Note: the PDK is modified. The flow below ran on IHP SG13G2 with a modified .lib file, in which the cells' delays, pin capacitances and power were randomly rescaled. The results are therefore not those of the original IHP SG13G2. The other PDK files (.lef, .gds, wire RC) are unchanged.

File: config.mk
export PLATFORM = ihp-sg13g2
export DESIGN_NAME = exu_branch_resolve_unit
export DESIGN_NICKNAME = d
export VERILOG_FILES = /design/src/rtl/exu_branch_resolve_unit.sv
export SDC_FILE = /design/constraint.sdc
export NUM_CORES = 1
export LEC_CHECK = 0
export BUFFER_PORTS_ARGS = -buffer_cell sg13g2_buf_2
export CAP_MARGIN = 10
export CORE_MARGIN = 20
export CORE_UTILIZATION = 53
export CTS_CLUSTER_DIAMETER = 60
export DETAILED_ROUTE_END_ITERATION = 16
export GPL_ROUTABILITY_DRIVEN = 1
export LIB_FILES = /design/modified/sg13g2_stdcell_typ_1p20V_25C.lib
export PLACE_DENSITY_LB_ADDON = 0.15
export SLEW_MARGIN = 20
export SYNTH_ARGS = -nofsm -noshare
export SYNTH_HDL_FRONTEND = slang
export SYNTH_SLANG_ARGS = --single-unit
File: constraint.sdc
create_clock -name clk -period 5.5 [get_ports clk]
set_input_delay 0.825 -clock clk [delete_from_list [all_inputs] [get_ports clk]]
set_output_delay 0.825 -clock clk [all_outputs]
set_load 0.01 [all_outputs]
File: src/rtl/exu_branch_resolve_unit.sv
// Branch resolution stage: resolves JAL/JALR/B-type direction and target against the
// fetch prediction, keeps a return address stack and a saturating misprediction counter.
module exu_branch_resolve_unit #(
    parameter int               XLEN      = 32,
    parameter logic [XLEN-1:0]  PC_INIT   = '0,
    parameter int               RAS_DEPTH = 4,
    parameter int               BPCW      = 8,
    parameter int               CNTW      = 16
) (
    input  logic                clk,
    input  logic                aresetn,
    input  logic                i_stall,
    input  logic                i_bubble,
    input  logic [XLEN-1:0]     i_pc,
    input  logic                i_is_jal,
    input  logic                i_is_jalr,
    input  logic                i_is_b_type,
    input  logic [4:0]          i_rd,
    input  logic [4:0]          i_rs1,
    input  logic [2:0]          i_funct3,
    input  logic [11:0]         i_immI,
    input  logic [11:0]         i_immB,
    input  logic [XLEN-1:0]     i_op0,
    input  logic [XLEN-1:0]     i_op1,
    input  logic                i_op0_lt_op1,
    input  logic                i_sign_op0_lt_op1,
    input  logic                i_pred_taken,
    input  logic [XLEN-1:0]     i_pred_pc,
    input  logic                i_cnt_clr,
    output logic [XLEN-1:0]     o_nxt_instr_pc,
    output logic                o_bubble,
    output logic                o_branch_taken,
    output logic [XLEN-1:0]     o_branch_pc,
    output logic                o_flush,
    output logic [XLEN-1:0]     o_ras_top,
    output logic                o_ras_valid,
    output logic                o_bp_upd,
    output logic [BPCW-1:0]     o_bp_idx_pc,
    output logic                o_bp_sts_btaken,
    output logic [CNTW-1:0]     o_mispred_cnt
);

    localparam int TPW = $clog2(RAS_DEPTH);

    logic [XLEN-1:0] r_ras [RAS_DEPTH];
    logic [TPW-1:0]  r_tp;
    logic [TPW:0]    r_cnt;

    logic            r_en_cmp;
    logic            r_dir_mis;
    logic            r_tgt_mis;
    logic [CNTW-1:0] r_mispred_cnt;

    logic [XLEN-1:0] r_nxt_instr_pc;
    logic            r_bubble;
    logic            r_branch_taken;
    logic [XLEN-1:0] r_branch_pc;
    logic            r_bp_upd;
    logic [BPCW-1:0] r_bp_idx_pc;
    logic            r_bp_sts_btaken;

    logic            w_flush;
    logic            w_accept;
    logic            w_jump;
    logic            w_b_cond;
    logic            w_b_legal;
    logic            w_taken;
    logic [XLEN-1:0] w_pc4;
    logic [XLEN-1:0] w_jalr_sum;
    logic [XLEN-1:0] w_b_tgt;
    logic [XLEN-1:0] w_branch_pc;
    logic            w_dir_mis;
    logic            w_tgt_mis;
    logic            w_rd_link;
    logic            w_rs1_link;
    logic            w_link_swap;
    logic            w_push;
    logic            w_pop;
    logic            w_pop_push;
    logic [TPW-1:0]  w_tp_inc;
    logic [TPW-1:0]  w_tp_dec;

    // A flushing cycle's instruction is on the wrong path and is treated as a bubble.
    assign w_flush  = r_en_cmp & (r_dir_mis | r_tgt_mis);
    assign w_accept = !i_stall && !i_bubble && !w_flush;
    assign w_jump   = i_is_jal | i_is_jalr;

    always_comb begin
        w_b_cond  = 1'b0;
        w_b_legal = 1'b1;
        case (i_funct3)
            3'b000:  w_b_cond = (i_op0 == i_op1);
            3'b001:  w_b_cond = (i_op0 != i_op1);
            3'b100:  w_b_cond = i_sign_op0_lt_op1;
            3'b101:  w_b_cond = !i_sign_op0_lt_op1;
            3'b110:  w_b_cond = i_op0_lt_op1;
            3'b111:  w_b_cond = !i_op0_lt_op1;
            default: w_b_legal = 1'b0;
        endcase
    end

    assign w_taken    = w_jump | (i_is_b_type & w_b_cond);
    assign w_pc4      = i_pc + XLEN'(4);
    assign w_jalr_sum = i_op0 + {{(XLEN-12){i_immI[11]}}, i_immI};
    assign w_b_tgt    = i_pc + {{(XLEN-13){i_immB[11]}}, i_immB, 1'b0};

    // JAL targets are trusted from fetch, so a JAL can only mispredict on direction.
    always_comb begin
        if (i_is_jal)
            w_branch_pc = i_pred_pc;
        else if (i_is_jalr)
            w_branch_pc = {w_jalr_sum[XLEN-1:1], 1'b0};
        else if (i_is_b_type && w_b_cond)
            w_branch_pc = w_b_tgt;
        else
            w_branch_pc = w_pc4;
    end

    assign w_dir_mis = (w_taken != i_pred_taken);
    assign w_tgt_mis = w_taken && (w_branch_pc != i_pred_pc);

    assign w_rd_link   = (i_rd == 5'd1) || (i_rd == 5'd5);
    assign w_rs1_link  = (i_rs1 == 5'd1) || (i_rs1 == 5'd5);
    assign w_link_swap = i_is_jalr & w_rd_link & w_rs1_link & (i_rd != i_rs1);
    assign w_push      = w_accept & w_jump & w_rd_link & !w_link_swap;
    assign w_pop       = w_accept & i_is_jalr & w_rs1_link & !w_rd_link;
    assign w_pop_push  = w_accept & w_link_swap;
    assign w_tp_inc    = r_tp + TPW'(1);
    assign w_tp_dec    = r_tp - TPW'(1);

    // Circular RAS: overflow silently overwrites the oldest entry.
    always_ff @(posedge clk) begin
        if (!aresetn) begin
            r_tp  <= '0;
            r_cnt <= '0;
            for (int k = 0; k < RAS_DEPTH; k++)
                r_ras[k] <= '0;
        end else if (w_push) begin
            r_tp           <= w_tp_inc;
            r_ras[w_tp_inc] <= w_pc4;
            if (r_cnt != (TPW+1)'(RAS_DEPTH))
                r_cnt <= r_cnt + 1'b1;
        end else if (w_pop) begin
            if (r_cnt != '0) begin
                r_tp  <= w_tp_dec;
                r_cnt <= r_cnt - 1'b1;
            end
        end else if (w_pop_push) begin
            r_ras[r_tp] <= w_pc4;
            if (r_cnt == '0)
                r_cnt <= (TPW+1)'(1);
        end
    end

    // Under stall everything holds, except that a live flush is retired and the
    // predictor strobe is dropped so a held instruction cannot update twice.
    always_ff @(posedge clk) begin
        if (!aresetn) begin
            r_nxt_instr_pc  <= PC_INIT;
            r_bubble        <= 1'b1;
            r_branch_taken  <= 1'b0;
            r_branch_pc     <= PC_INIT;
            r_bp_upd        <= 1'b0;
            r_bp_idx_pc     <= '0;
            r_bp_sts_btaken <= 1'b0;
            r_en_cmp        <= 1'b0;
            r_dir_mis       <= 1'b0;
            r_tgt_mis       <= 1'b0;
        end else if (!i_stall) begin
            r_nxt_instr_pc  <= w_pc4;
            r_bubble        <= !(w_accept && w_jump);
            r_branch_taken  <= w_accept && w_taken;
            r_branch_pc     <= w_branch_pc;
            r_bp_upd        <= w_accept && i_is_b_type && w_b_legal;
            r_bp_idx_pc     <= i_pc[BPCW-1:0];
            r_bp_sts_btaken <= w_taken;
            r_en_cmp        <= w_accept;
            r_dir_mis       <= w_dir_mis;
            r_tgt_mis       <= w_tgt_mis;
        end else begin
            r_bp_upd <= 1'b0;
            if (w_flush)
                r_en_cmp <= 1'b0;
        end
    end

    always_ff @(posedge clk) begin
        if (!aresetn)
            r_mispred_cnt <= '0;
        else if (i_cnt_clr)
            r_mispred_cnt <= '0;
        else if (w_flush && (r_mispred_cnt != {CNTW{1'b1}}))
            r_mispred_cnt <= r_mispred_cnt + 1'b1;
    end

    assign o_nxt_instr_pc  = r_nxt_instr_pc;
    assign o_bubble        = r_bubble;
    assign o_branch_taken  = r_branch_taken;
    assign o_branch_pc     = r_branch_pc;
    assign o_flush         = w_flush;
    assign o_ras_top       = r_ras[r_tp];
    assign o_ras_valid     = (r_cnt != '0);
    assign o_bp_upd        = r_bp_upd;
    assign o_bp_idx_pc     = r_bp_idx_pc;
    assign o_bp_sts_btaken = r_bp_sts_btaken;
    assign o_mispred_cnt   = r_mispred_cnt;

endmodule

File: ihp-sg13g2_excerpts/config.mk
# Some lines of ihp-sg13g2/config.mk
# A value set with ?= is a default, which the design's own settings replace.
export DONT_USE_CELLS += \
sg13g2_lgcp_1 \
sg13g2_sighold \
sg13g2_slgcp_1 \
sg13g2_dfrbp_2
export MIN_ROUTING_LAYER    ?= Metal2
export MAX_ROUTING_LAYER    ?= Metal5
File: ihp-sg13g2_excerpts/tech.lef
# Some lines of ihp-sg13g2/lef/sg13g2_tech.lef
LAYER Metal1
  TYPE ROUTING ;
  DIRECTION HORIZONTAL ;
  PITCH 0.42 ;
  WIDTH 0.16 ;
END Metal1
LAYER Metal2
  TYPE ROUTING ;
  DIRECTION VERTICAL ;
  PITCH 0.48 ;
  WIDTH 0.20 ;
END Metal2
LAYER Metal3
  TYPE ROUTING ;
  DIRECTION HORIZONTAL ;
  PITCH 0.42 ;
  WIDTH 0.20 ;
END Metal3
LAYER Metal4
  TYPE ROUTING ;
  DIRECTION VERTICAL ;
  PITCH 0.48 ;
  WIDTH 0.20 ;
END Metal4
LAYER Metal5
  TYPE ROUTING ;
  DIRECTION HORIZONTAL ;
  PITCH 0.42 ;
  WIDTH 0.20 ;
END Metal5
# Some lines of ihp-sg13g2/lef/sg13g2_stdcell.lef
SITE CoreSite
  CLASS CORE ;
  SIZE 0.48 BY 3.78 ;
END CoreSite
File: ihp-sg13g2_excerpts/setRC.tcl
# Some lines of ihp-sg13g2/setRC.tcl
# Resistance in kohm and capacitance in pF, per um of wire. Final timing uses extracted values instead.
set_layer_rc -layer Metal2 -resistance 2.53519E-03 -capacitance 1.69121E-04
set_layer_rc -layer Metal3 -resistance 1.54329E-03 -capacitance 1.82832E-04
set_layer_rc -layer Metal4 -resistance 6.31424E-04 -capacitance 1.66454E-04
set_layer_rc -layer Metal5 -resistance 6.84051E-04 -capacitance 8.57431E-05
set_wire_rc -signal -resistance 2.07259E-03 -capacitance 1.73072E-04
set_wire_rc -clock -resistance 2.48603E-03 -capacitance 1.44812E-04
File: ihp-sg13g2_excerpts/modified/cells.lib
/* modified .lib: these are not the original PDK's values */
/* An excerpt, not the whole library; the values are the modified ones that the flow read. Cells:
   for some kinds of gate, the type with the most instances after synthesis. It also covers part of
   the worst setup path after synthesis. Some of that path's arcs have their delay table, with only
   the index points near the path's slews and loads. Of an arc's conditions, only those that set its
   delay on the path are kept. Further tables are examples, with their first few index points only.
   Other cells, attributes and tables are omitted. */
/* /design/modified/sg13g2_stdcell_typ_1p20V_25C.lib (modified) */
library (sg13g2_stdcell_typ_1p20V_25C) {
  delay_model : table_lookup;
  capacitive_load_unit (1,pf);
  leakage_power_unit : "1pW";
  time_unit : "1ns";
  voltage_unit : "1V";
  input_threshold_pct_fall : 50;
  input_threshold_pct_rise : 50;
  nom_voltage : 1.2;
  output_threshold_pct_fall : 50;
  output_threshold_pct_rise : 50;
  slew_lower_threshold_pct_fall : 20;
  slew_lower_threshold_pct_rise : 20;
  slew_upper_threshold_pct_fall : 80;
  slew_upper_threshold_pct_rise : 80;
  power_lut_template (POWER_7x7ds1) {
    variable_1 : input_transition_time;
    variable_2 : total_output_net_capacitance;
  }
  lu_table_template (TIMING_DELAY_7x7ds1) {
    variable_1 : input_net_transition;
    variable_2 : total_output_net_capacitance;
  }
  power_lut_template (passive_POWER_7x1ds1) {
    variable_1 : input_transition_time;
  }
  cell (sg13g2_a21o_1) {
    area : 12.7008;
    pin (X) {
      direction : "output";
      function : "((A1*A2)+B1)";
      timing () {
        related_pin : "A2";
        timing_sense : positive_unate;
        timing_type : combinational;
        when : "!B1";
        cell_rise (TIMING_DELAY_7x7ds1) {
          index_1 ("0.174, 0.3294, 0.6408");
          index_2 ("0.001, 0.0234");
          values ( \
            "0.181979, 0.274275", \
            "0.228826, 0.323643", \
            "0.297056, 0.398458" \
          );
        }
      }
    }
    pin (A1) {
      direction : "input";
      capacitance : 0.00301651;
    }
    pin (A2) {
      direction : "input";
      capacitance : 0.00311615;
    }
    pin (B1) {
      direction : "input";
      capacitance : 0.00292111;
    }
  }
  cell (sg13g2_a21oi_1) {
    area : 9.072;
    cell_leakage_power : 96.1607;
    pin (Y) {
      direction : "output";
      function : "!((A1*A2)+B1)";
    }
    pin (A1) {
      direction : "input";
      capacitance : 0.00334545;
    }
    pin (A2) {
      direction : "input";
      capacitance : 0.00338493;
    }
    pin (B1) {
      direction : "input";
      capacitance : 0.0031949;
    }
  }
  cell (sg13g2_and2_1) {
    area : 9.072;
    cell_leakage_power : 118.345;
    pin (X) {
      direction : "output";
      function : "(A*B)";
      timing () {
        related_pin : "B";
        timing_sense : positive_unate;
        timing_type : combinational;
        cell_fall (TIMING_DELAY_7x7ds1) {
          index_1 ("0.0186, 0.0966");
          index_2 ("0.001, 0.0234");
          values ( \
            "0.0503847, 0.0967313", \
            "0.07984, 0.127114" \
          );
        }
      }
    }
    pin (A) {
      direction : "input";
      capacitance : 0.0021866;
    }
    pin (B) {
      direction : "input";
      capacitance : 0.00218106;
    }
  }
  cell (sg13g2_buf_1) {
    area : 7.2576;
    cell_leakage_power : 102.595;
    pin (X) {
      direction : "output";
      function : "A";
      internal_power () {
        related_pin : "A";
        rise_power (POWER_7x7ds1) {
          index_1 ("0.0186, 0.0966, 0.174");
          index_2 ("0.001, 0.0234, 0.039");
          values ( \
            "0.0044001, 0.0047158, 0.0047077", \
            "0.00419115, 0.00444991, 0.00450905", \
            "0.0042204, 0.00441023, 0.00441687" \
          );
        }
      }
    }
    pin (A) {
      direction : "input";
      capacitance : 0.00167491;
    }
  }
  cell (sg13g2_buf_4) {
    area : 14.5152;
    pin (X) {
      direction : "output";
      function : "A";
      timing () {
        related_pin : "A";
        timing_sense : positive_unate;
        timing_type : combinational;
        cell_fall (TIMING_DELAY_7x7ds1) {
          index_1 ("0.0186, 0.0966, 0.174");
          index_2 ("0.001, 0.0936, 0.156");
          values ( \
            "0.0674402, 0.136778, 0.175024", \
            "0.107833, 0.178259, 0.216675", \
            "0.134487, 0.207167, 0.245548" \
          );
        }
      }
    }
    pin (A) {
      direction : "input";
      capacitance : 0.00273959;
    }
  }
  cell (sg13g2_dfrbpq_1) {
    area : 48.9888;
    cell_leakage_power : 290.994;
    pin (Q) {
      direction : "output";
      function : "IQ";
      timing () {
        related_pin : "CLK";
        timing_sense : non_unate;
        timing_type : rising_edge;
        cell_rise (TIMING_DELAY_7x7ds1) {
          index_1 ("0.0186, 0.0966, 0.174");
          index_2 ("0.001, 0.0234");
          values ( \
            "0.126613, 0.17946", \
            "0.157045, 0.210359", \
            "0.177837, 0.231053" \
          );
        }
      }
    }
    pin (CLK) {
      direction : "input";
      capacitance : 0.00227114;
      internal_power () {
        rise_power (passive_POWER_7x1ds1) {
          index_1 ("0.0186, 0.0966");
          values ( \
            "0.00762229, 0.00735574" \
          );
        }
      }
    }
    pin (D) {
      direction : "input";
      capacitance : 0.00116409;
    }
    pin (RESET_B) {
      direction : "input";
      capacitance : 0.00417106;
    }
    ff (IQ,IQN) {
      clear : "RESET_B'";
      clocked_on : "CLK";
      next_state : "D";
    }
  }
  cell (sg13g2_inv_1) {
    area : 5.4432;
    cell_leakage_power : 35.2818;
    pin (Y) {
      direction : "output";
      function : "!(A)";
      timing () {
        related_pin : "A";
        timing_sense : negative_unate;
        timing_type : combinational;
        cell_rise (TIMING_DELAY_7x7ds1) {
          index_1 ("0.0186, 0.0966");
          index_2 ("0.001, 0.0234");
          values ( \
            "0.020976, 0.0865948", \
            "0.0406301, 0.129927" \
          );
        }
      }
    }
    pin (A) {
      direction : "input";
      capacitance : 0.00226529;
    }
  }
  cell (sg13g2_mux2_1) {
    area : 18.144;
    cell_leakage_power : 120.706;
    pin (X) {
      direction : "output";
      function : "(!S*A0)+(S*A1)";
      timing () {
        related_pin : "S";
        timing_sense : negative_unate;
        timing_type : combinational;
        when : "(A0 * !A1)";
        cell_fall (TIMING_DELAY_7x7ds1) {
          index_1 ("0.0186, 0.0966");
          index_2 ("0.001, 0.0234, 0.039");
          values ( \
            "0.15524, 0.229246, 0.269708", \
            "0.192631, 0.266557, 0.307156" \
          );
        }
      }
    }
    pin (A0) {
      direction : "input";
      capacitance : 0.00214102;
    }
    pin (A1) {
      direction : "input";
      capacitance : 0.00222115;
    }
    pin (S) {
      direction : "input";
      capacitance : 0.00388874;
    }
  }
  cell (sg13g2_nand2_1) {
    area : 7.2576;
    cell_leakage_power : 69.8712;
    pin (Y) {
      direction : "output";
      function : "!(A*B)";
    }
    pin (A) {
      direction : "input";
      capacitance : 0.00308795;
    }
    pin (B) {
      direction : "input";
      capacitance : 0.00318659;
    }
  }
  cell (sg13g2_nand4_1) {
    area : 10.8864;
    pin (Y) {
      direction : "output";
      function : "!(A*B*C*D)";
      timing () {
        related_pin : "B";
        timing_sense : negative_unate;
        timing_type : combinational;
        cell_fall (TIMING_DELAY_7x7ds1) {
          index_1 ("0.0186, 0.0966");
          index_2 ("0.001, 0.0234");
          values ( \
            "0.0733599, 0.256674", \
            "0.100018, 0.289662" \
          );
        }
      }
    }
    pin (A) {
      direction : "input";
      capacitance : 0.003072;
    }
    pin (B) {
      direction : "input";
      capacitance : 0.00322106;
    }
    pin (C) {
      direction : "input";
      capacitance : 0.0032411;
    }
    pin (D) {
      direction : "input";
      capacitance : 0.00320929;
    }
  }
  cell (sg13g2_nor2_1) {
    area : 7.2576;
    cell_leakage_power : 69.6557;
    pin (Y) {
      direction : "output";
      function : "!(A+B)";
    }
    pin (A) {
      direction : "input";
      capacitance : 0.00249336;
    }
    pin (B) {
      direction : "input";
      capacitance : 0.00239363;
    }
  }
  cell (sg13g2_nor4_2) {
    area : 21.7728;
    pin (Y) {
      direction : "output";
      function : "!(A+B+C+D)";
      timing () {
        related_pin : "A";
        timing_sense : negative_unate;
        timing_type : combinational;
        cell_rise (TIMING_DELAY_7x7ds1) {
          index_1 ("0.0966, 0.174");
          index_2 ("0.001, 0.0468");
          values ( \
            "0.135293, 0.407999", \
            "0.151781, 0.427337" \
          );
        }
      }
    }
    pin (A) {
      direction : "input";
      capacitance : 0.00472228;
    }
    pin (B) {
      direction : "input";
      capacitance : 0.00468807;
    }
    pin (C) {
      direction : "input";
      capacitance : 0.00465109;
    }
    pin (D) {
      direction : "input";
      capacitance : 0.00453786;
    }
  }
  cell (sg13g2_o21ai_1) {
    area : 9.072;
    cell_leakage_power : 58.2544;
    pin (Y) {
      direction : "output";
      function : "!((A1+A2)*B1)";
      timing () {
        related_pin : "A1";
        timing_sense : negative_unate;
        timing_type : combinational;
        cell_rise (TIMING_DELAY_7x7ds1) {
          index_1 ("0.0186, 0.0966");
          index_2 ("0.001, 0.0234, 0.039");
          values ( \
            "0.0641678, 0.214682, 0.317745", \
            "0.0915344, 0.245791, 0.349125" \
          );
        }
      }
      internal_power () {
        related_pin : "B1";
        rise_power (POWER_7x7ds1) {
          index_1 ("0.0186, 0.0966");
          index_2 ("0.001, 0.0234");
          values ( \
            "0.00107021, 0.00139475", \
            "0.000973288, 0.00124559" \
          );
        }
      }
    }
    pin (A1) {
      direction : "input";
      capacitance : 0.00259609;
    }
    pin (A2) {
      direction : "input";
      capacitance : 0.00257226;
    }
    pin (B1) {
      direction : "input";
      capacitance : 0.00247142;
    }
  }
  cell (sg13g2_or2_1) {
    area : 9.072;
    cell_leakage_power : 81.5754;
    pin (X) {
      direction : "output";
      function : "(A+B)";
    }
    pin (A) {
      direction : "input";
      capacitance : 0.00185156;
    }
    pin (B) {
      direction : "input";
      capacitance : 0.00172284;
    }
  }
  cell (sg13g2_or3_2) {
    area : 14.5152;
    pin (X) {
      direction : "output";
      function : "(A+B+C)";
      timing () {
        related_pin : "B";
        timing_sense : positive_unate;
        timing_type : combinational;
        cell_fall (TIMING_DELAY_7x7ds1) {
          index_1 ("0.0186, 0.0966");
          index_2 ("0.001, 0.0468");
          values ( \
            "0.152517, 0.238004", \
            "0.179493, 0.265289" \
          );
        }
      }
    }
    pin (A) {
      direction : "input";
      capacitance : 0.00193927;
    }
    pin (B) {
      direction : "input";
      capacitance : 0.00189116;
    }
    pin (C) {
      direction : "input";
      capacitance : 0.00179753;
    }
  }
  cell (sg13g2_tiehi) {
    area : 7.2576;
    cell_leakage_power : 49.3562;
    pin (L_HI) {
      direction : "output";
      function : "1";
    }
  }
  cell (sg13g2_xnor2_1) {
    area : 14.5152;
    cell_leakage_power : 149.971;
    pin (Y) {
      direction : "output";
      function : "!(A^B)";
      timing () {
        related_pin : "A";
        timing_sense : non_unate;
        timing_type : combinational;
        cell_rise (TIMING_DELAY_7x7ds1) {
          index_1 ("0.0186, 0.0966, 0.174");
          index_2 ("0.001, 0.0234");
          values ( \
            "0.0391652, 0.134219", \
            "0.0589952, 0.15738", \
            "0.071314, 0.177384" \
          );
        }
      }
    }
    pin (A) {
      direction : "input";
      capacitance : 0.00432878;
    }
    pin (B) {
      direction : "input";
      capacitance : 0.003918;
    }
  }
}
The following results are with the modified .lib, not the original.
== Cells and area after synthesis, for the excerpt's cell types ==
{| class="wikitable"
|+ Cells by type
! cell !! number !! area (um^2)
|-
| o21ai_1 || 239 || 2168.2
|-
| dfrbpq_1 || 228 || 11169.4
|-
| buf_1 || 199 || 1444.3
|-
| nand2_1 || 176 || 1277.3
|-
| nor2_1 || 165 || 1197.5
|-
| and2_1 || 108 || 979.8
|-
| a21oi_1 || 107 || 970.7
|-
| xnor2_1 || 91 || 1320.9
|-
| mux2_1 || 68 || 1233.8
|-
| inv_1 || 67 || 364.7
|-
| buf_4 || 59 || 856.4
|-
| nand4_1 || 56 || 609.6
|-
| or2_1 || 26 || 235.9
|-
| a21o_1 || 22 || 279.4
|-
| nor4_2 || 17 || 370.1
|-
| or3_2 || 3 || 43.5
|-
| tiehi || 1 || 7.3
|-
| other types (26) || 694 || 9196.1
|-
| all cells || 2326 || 33725.0
|}

== Cell delays on the worst setup path before layout ==
No wires, ideal clock.

* Path kind: input-to-reg
* Arrival at the input port: 0.8250 ns

{| class="wikitable"
|+ Arc by arc
! cell !! arc !! edges !! input slew (ns) !! fanout !! output load (pF) !! arc delay (ns)
|-
| buf_8 || A to X || fall to fall || 0.0000 || 6 || 0.0154 || 0.0640
|-
| and2_1 || B to X || fall to fall || 0.0225 || 1 || 0.0026 || 0.0552
|-
| buf_4 || A to X || fall to fall || 0.0165 || 3 || 0.0102 || 0.0733
|-
| a221oi_1 || B2 to Y || fall to rise || 0.0249 || 2 || 0.0066 || 0.2043
|-
| a21o_1 || A2 to X || rise to rise || 0.1937 || 1 || 0.0029 || 0.1956
|-
| buf_4 || A to X || rise to rise || 0.0398 || 6 || 0.0188 || 0.1046
|-
| and4_1 || C to X || rise to rise || 0.0398 || 1 || 0.0064 || 0.1342
|-
| buf_8 || A to X || rise to rise || 0.0428 || 8 || 0.0227 || 0.0822
|-
| nor3_1 || A to Y || rise to fall || 0.0280 || 1 || 0.0038 || 0.0379
|-
| mux2_1 || S to X || fall to rise || 0.0332 || 1 || 0.0039 || 0.1465
|-
| mux2_1 || S to X || rise to fall || 0.0406 || 2 || 0.0044 || 0.1769
|-
| or3_2 || B to X || fall to fall || 0.0441 || 1 || 0.0033 || 0.1656
|-
| a22oi_1 || B2 to Y || fall to rise || 0.0390 || 1 || 0.0033 || 0.0898
|-
| nand4_1 || B to Y || rise to fall || 0.0906 || 2 || 0.0072 || 0.1504
|-
| nor4_2 || A to Y || fall to rise || 0.1278 || 1 || 0.0068 || 0.1769
|-
| a21oi_2 || A2 to Y || rise to fall || 0.1216 || 1 || 0.0012 || 0.0959
|}

* Arrival time: 2.7782 ns
* Data required time: 5.3918 ns
* Setup slack: 2.6136 ns

The following results are with the modified .lib, not the original.
==> results.ini <==
[timing]
hold_viol = 0
worst_slew_pin_slew_ns = 0.787
maxSlewViolCount = 0
fmax_mhz = 280
period_needed_ns = 3.58
holdWs_ns = 0.239
fin_skew_ns = 0.00537
finalCritPeriodShare = 0.650
setup_tns_ns = 0
setup_viol = 0
rsz0062_at_grt = false
drv_fanout = 0
max_slew_margin = 0.686

[floorplanning]
dieArea_sq_um = 85400
fp.dieW_um = 292
nWellTaps = 0
io_pins = 302
fp-row-count = 66
start_util = 0.536
die_h_um = 292
core_sq_um = 62900

[clock_tree]
ctsHtreeMaxLevel = 3
hold_buffers = 0
cts_buffers = 39
numClockSinks = 228
clkTransAtPathRegs_ns = 0.03
cts-root-buf = buf_8
postCtsSetupBuffers = 0
cts_buffer_depth = 3
cts_tree = built
clock_latency_ns = 0.29
cts_resized = 0

[global_route]
grt_pass1_wl_mm = 131
grt_max_degree = 9
antenna_found_initial = 0
grt_overflow = 0
grt_pass1_vias = 17310
grt_usage = 0.134

[power]
p_leak_nw = 1450
clockPowerShare = 0.360
cellPowerDensity_nw_per_um2 = 89.2
p_total_mw = 3.34
p_switching_mw = 0.811
p_int_mw = 2.53
p_comb_frac = 0.163
ir_drop_uv = 2490
seq_power_share = 0.477
switching_share = 0.243

[synth]
ys_ff_latch = 228
seq_area_frac_synth = 0.331
syn_inst = 2326
avgSynthCellArea_sq_um = 14.5
synth-main-ff-cell = dfrbpq_1
syn-cell-area_sq_um = 33700
synth_top_cell_area_share = 0.331
ys_top_cells_by_area = dfrbpq_1 (33%), o21ai_1 (6.4%), nand3_1 (4.4%)
synthTopCellsByCount = o21ai_1 (239), dfrbpq_1 (228), buf_1 (199), nand2_1 (176), nor2_1 (165)
synth_warnings = 1
synth.most_common_cell = o21ai_1
synth.distinct_cells = 43
netlist.top_cell.by_area = dfrbpq_1

[critical_path]
path_max_fanout = 8
worstPathCellList = buf_2, buf_1, a22oi_1, a221oi_1, a221oi_1, nor2_2, a221oi_1, o21ai_1, and4_1, a221oi_1, nand4_1, nor4_1, a21oi_2
cp_slowest_stage_delay_ns = 0.75
crit_type = input pin to flop
crit_buf_inv = 2
crit_top_cell = a221oi_1
cp.arrival_ns = 3.76
rrSetupSlack_ns = 2.81
critPathSlowestCell = a221oi_1
required_ns = 5.68
start_kind = input pin
crit_family = compound AO/OA/AOI/OAI gates
endpoint_kind = flop

[route]
drc = 0
num_vias = 18187
via_per_inst = 6.62
drtAntennaViolNets = 0
drtIter0Drc = 1570
routedWlPerCell_um = 32.8
dr.pass1.iters = 5
wirelength_mm = 90.2

[status]
status = complete, no violations

[placement]
dp.final_hpwl_mm = 76.0
place.gp.congestion = 0.606
port_buffers = 301

[flow_run]
maxCapViolations = 0

[cells_and_area]
final_nets = 2919
diodes = 0
syn_to_final_growth_pct = 10.9
final_layout_size_suffix_gt1_frac = 0.142

[min_path]
holdCritPathClass = flop to flop

[metrics by stage]
step | utilization | instance area (sq um) | setup WS (ns) | instances
6_report | 0.595 | 37400 | 1.92 | 2747
5_1_grt | 0.595 | 37400 | 1.74 | 2747
4_1_cts | 0.595 | 37400 | 2.03 | 2747
3_5_place_dp | 0.567 | 35700 | 1.72 | 2702
3_3_place_gp | 0.567 | 35700 | 1.79 | 2702
2_1_floorplan | - | 35400 | 2.61 | 2553
[final cells by class]
cell class / instances / area [sq um]
tie: 228 / 1650
inverter: 69 / 383
clock inverter: 2 / 12.7
fill: 3484 / 25500
sequential: 228 / 11200
timing repair buffer: 484 / 4060
multi-input combinational: 1693 / 18400
clock buffer: 43 / 1730
[placed cells by master (no fill, tap or decap), types with 32 or more instances in the layout]
cell type,Yosys,layout
xnor2_1,91,91
buf_16,10,33
and2_1,108,108
nand2_1,176,176
inv_1,67,68
a21oi_1,107,107
nor3_1,61,61
o21ai_1,239,239
nand4_1,56,56
dfrbpq_1,228,228
buf_1,199,183
nand3_1,162,162
nand2b_1,43,43
mux4_1,32,32
nor2_1,165,165
buf_2,39,301
nor4_1,44,44
a221oi_1,37,37
xor2_1,70,70
tiehi,1,228
mux2_1,68,68
[path summary, 6_finish.rpt]
kind,cells after the start,start,to
min reg2reg,2,r_ras[2][10],r_ras[2][10]
max,13,i_pc[7],r_tgt_mis
min,2,r_ras[2][10],r_ras[2][10]
max reg2reg,14,r_tgt_mis,r_ras[2][11]
[kinds of logic after synthesis]
group / after synthesis / synth area share
and+or+nand+nor: 989 / 0.273
AOI/OAI and AO/OA: 441 / 0.130
buffers and inverters: 404 / 0.123
DFF: 228 / 0.331
xor gates and xnor gates: 161 / 0.0693
muxes: 102 / 0.0739
other: 1 / 0.000215
[power groups by stage]
stage / sequential, mW / combinational [mW] / clock [mW]
floorplan: 1.61 / 0.366 / 0
global placement: 1.61 / 0.522 / 0
detailed placement: 1.61 / 0.529 / 0
CTS: 1.59 / 0.532 / 1.21
global route: 1.60 / 0.592 / 1.26
finish: 1.59 / 0.543 / 1.20
[per-layer routing]
layer / routed length (um) / track usage / vias up
Metal1: - / - / 8804
Metal2: 45400 / 0.342 / 8453
Metal3: 37000 / 0.197 / 888
Metal4: 7310 / 0.0120 / 42
Metal5: 427 / 0.00113 / -
[state kept, by name, summed over array words and instances, names as in the netlist, named ones only]
name             flops
r_tp                 2
o_branch_pc         32
o_nxt_instr_pc      32
r_en_cmp             1
o_bp_idx_pc          6
r_tgt_mis            1
o_mispred_cnt       16
o_bp_upd             1
o_bubble             1
r_dir_mis            1
r_cnt                3
r_ras              128
o_bp_sts_btaken      1
o_branch_taken       1
[worst register-to-register path: stages (launching register included)]
cell and delay (ns):
dfrbpq_1 0.16, o21ai_1 0.15, inv_1 0.10, nor3_1 0.36, nand2_1 0.19, nor2_1 0.22, and2_1 0.18, nand2_1 0.20
buf_1 0.17, buf_1 0.20, buf_1 0.17, buf_1 0.17, buf_1 0.19, nand3_1 0.08, o21ai_1 0.05
No activity file was read; power rests on OpenSTA's default activity.
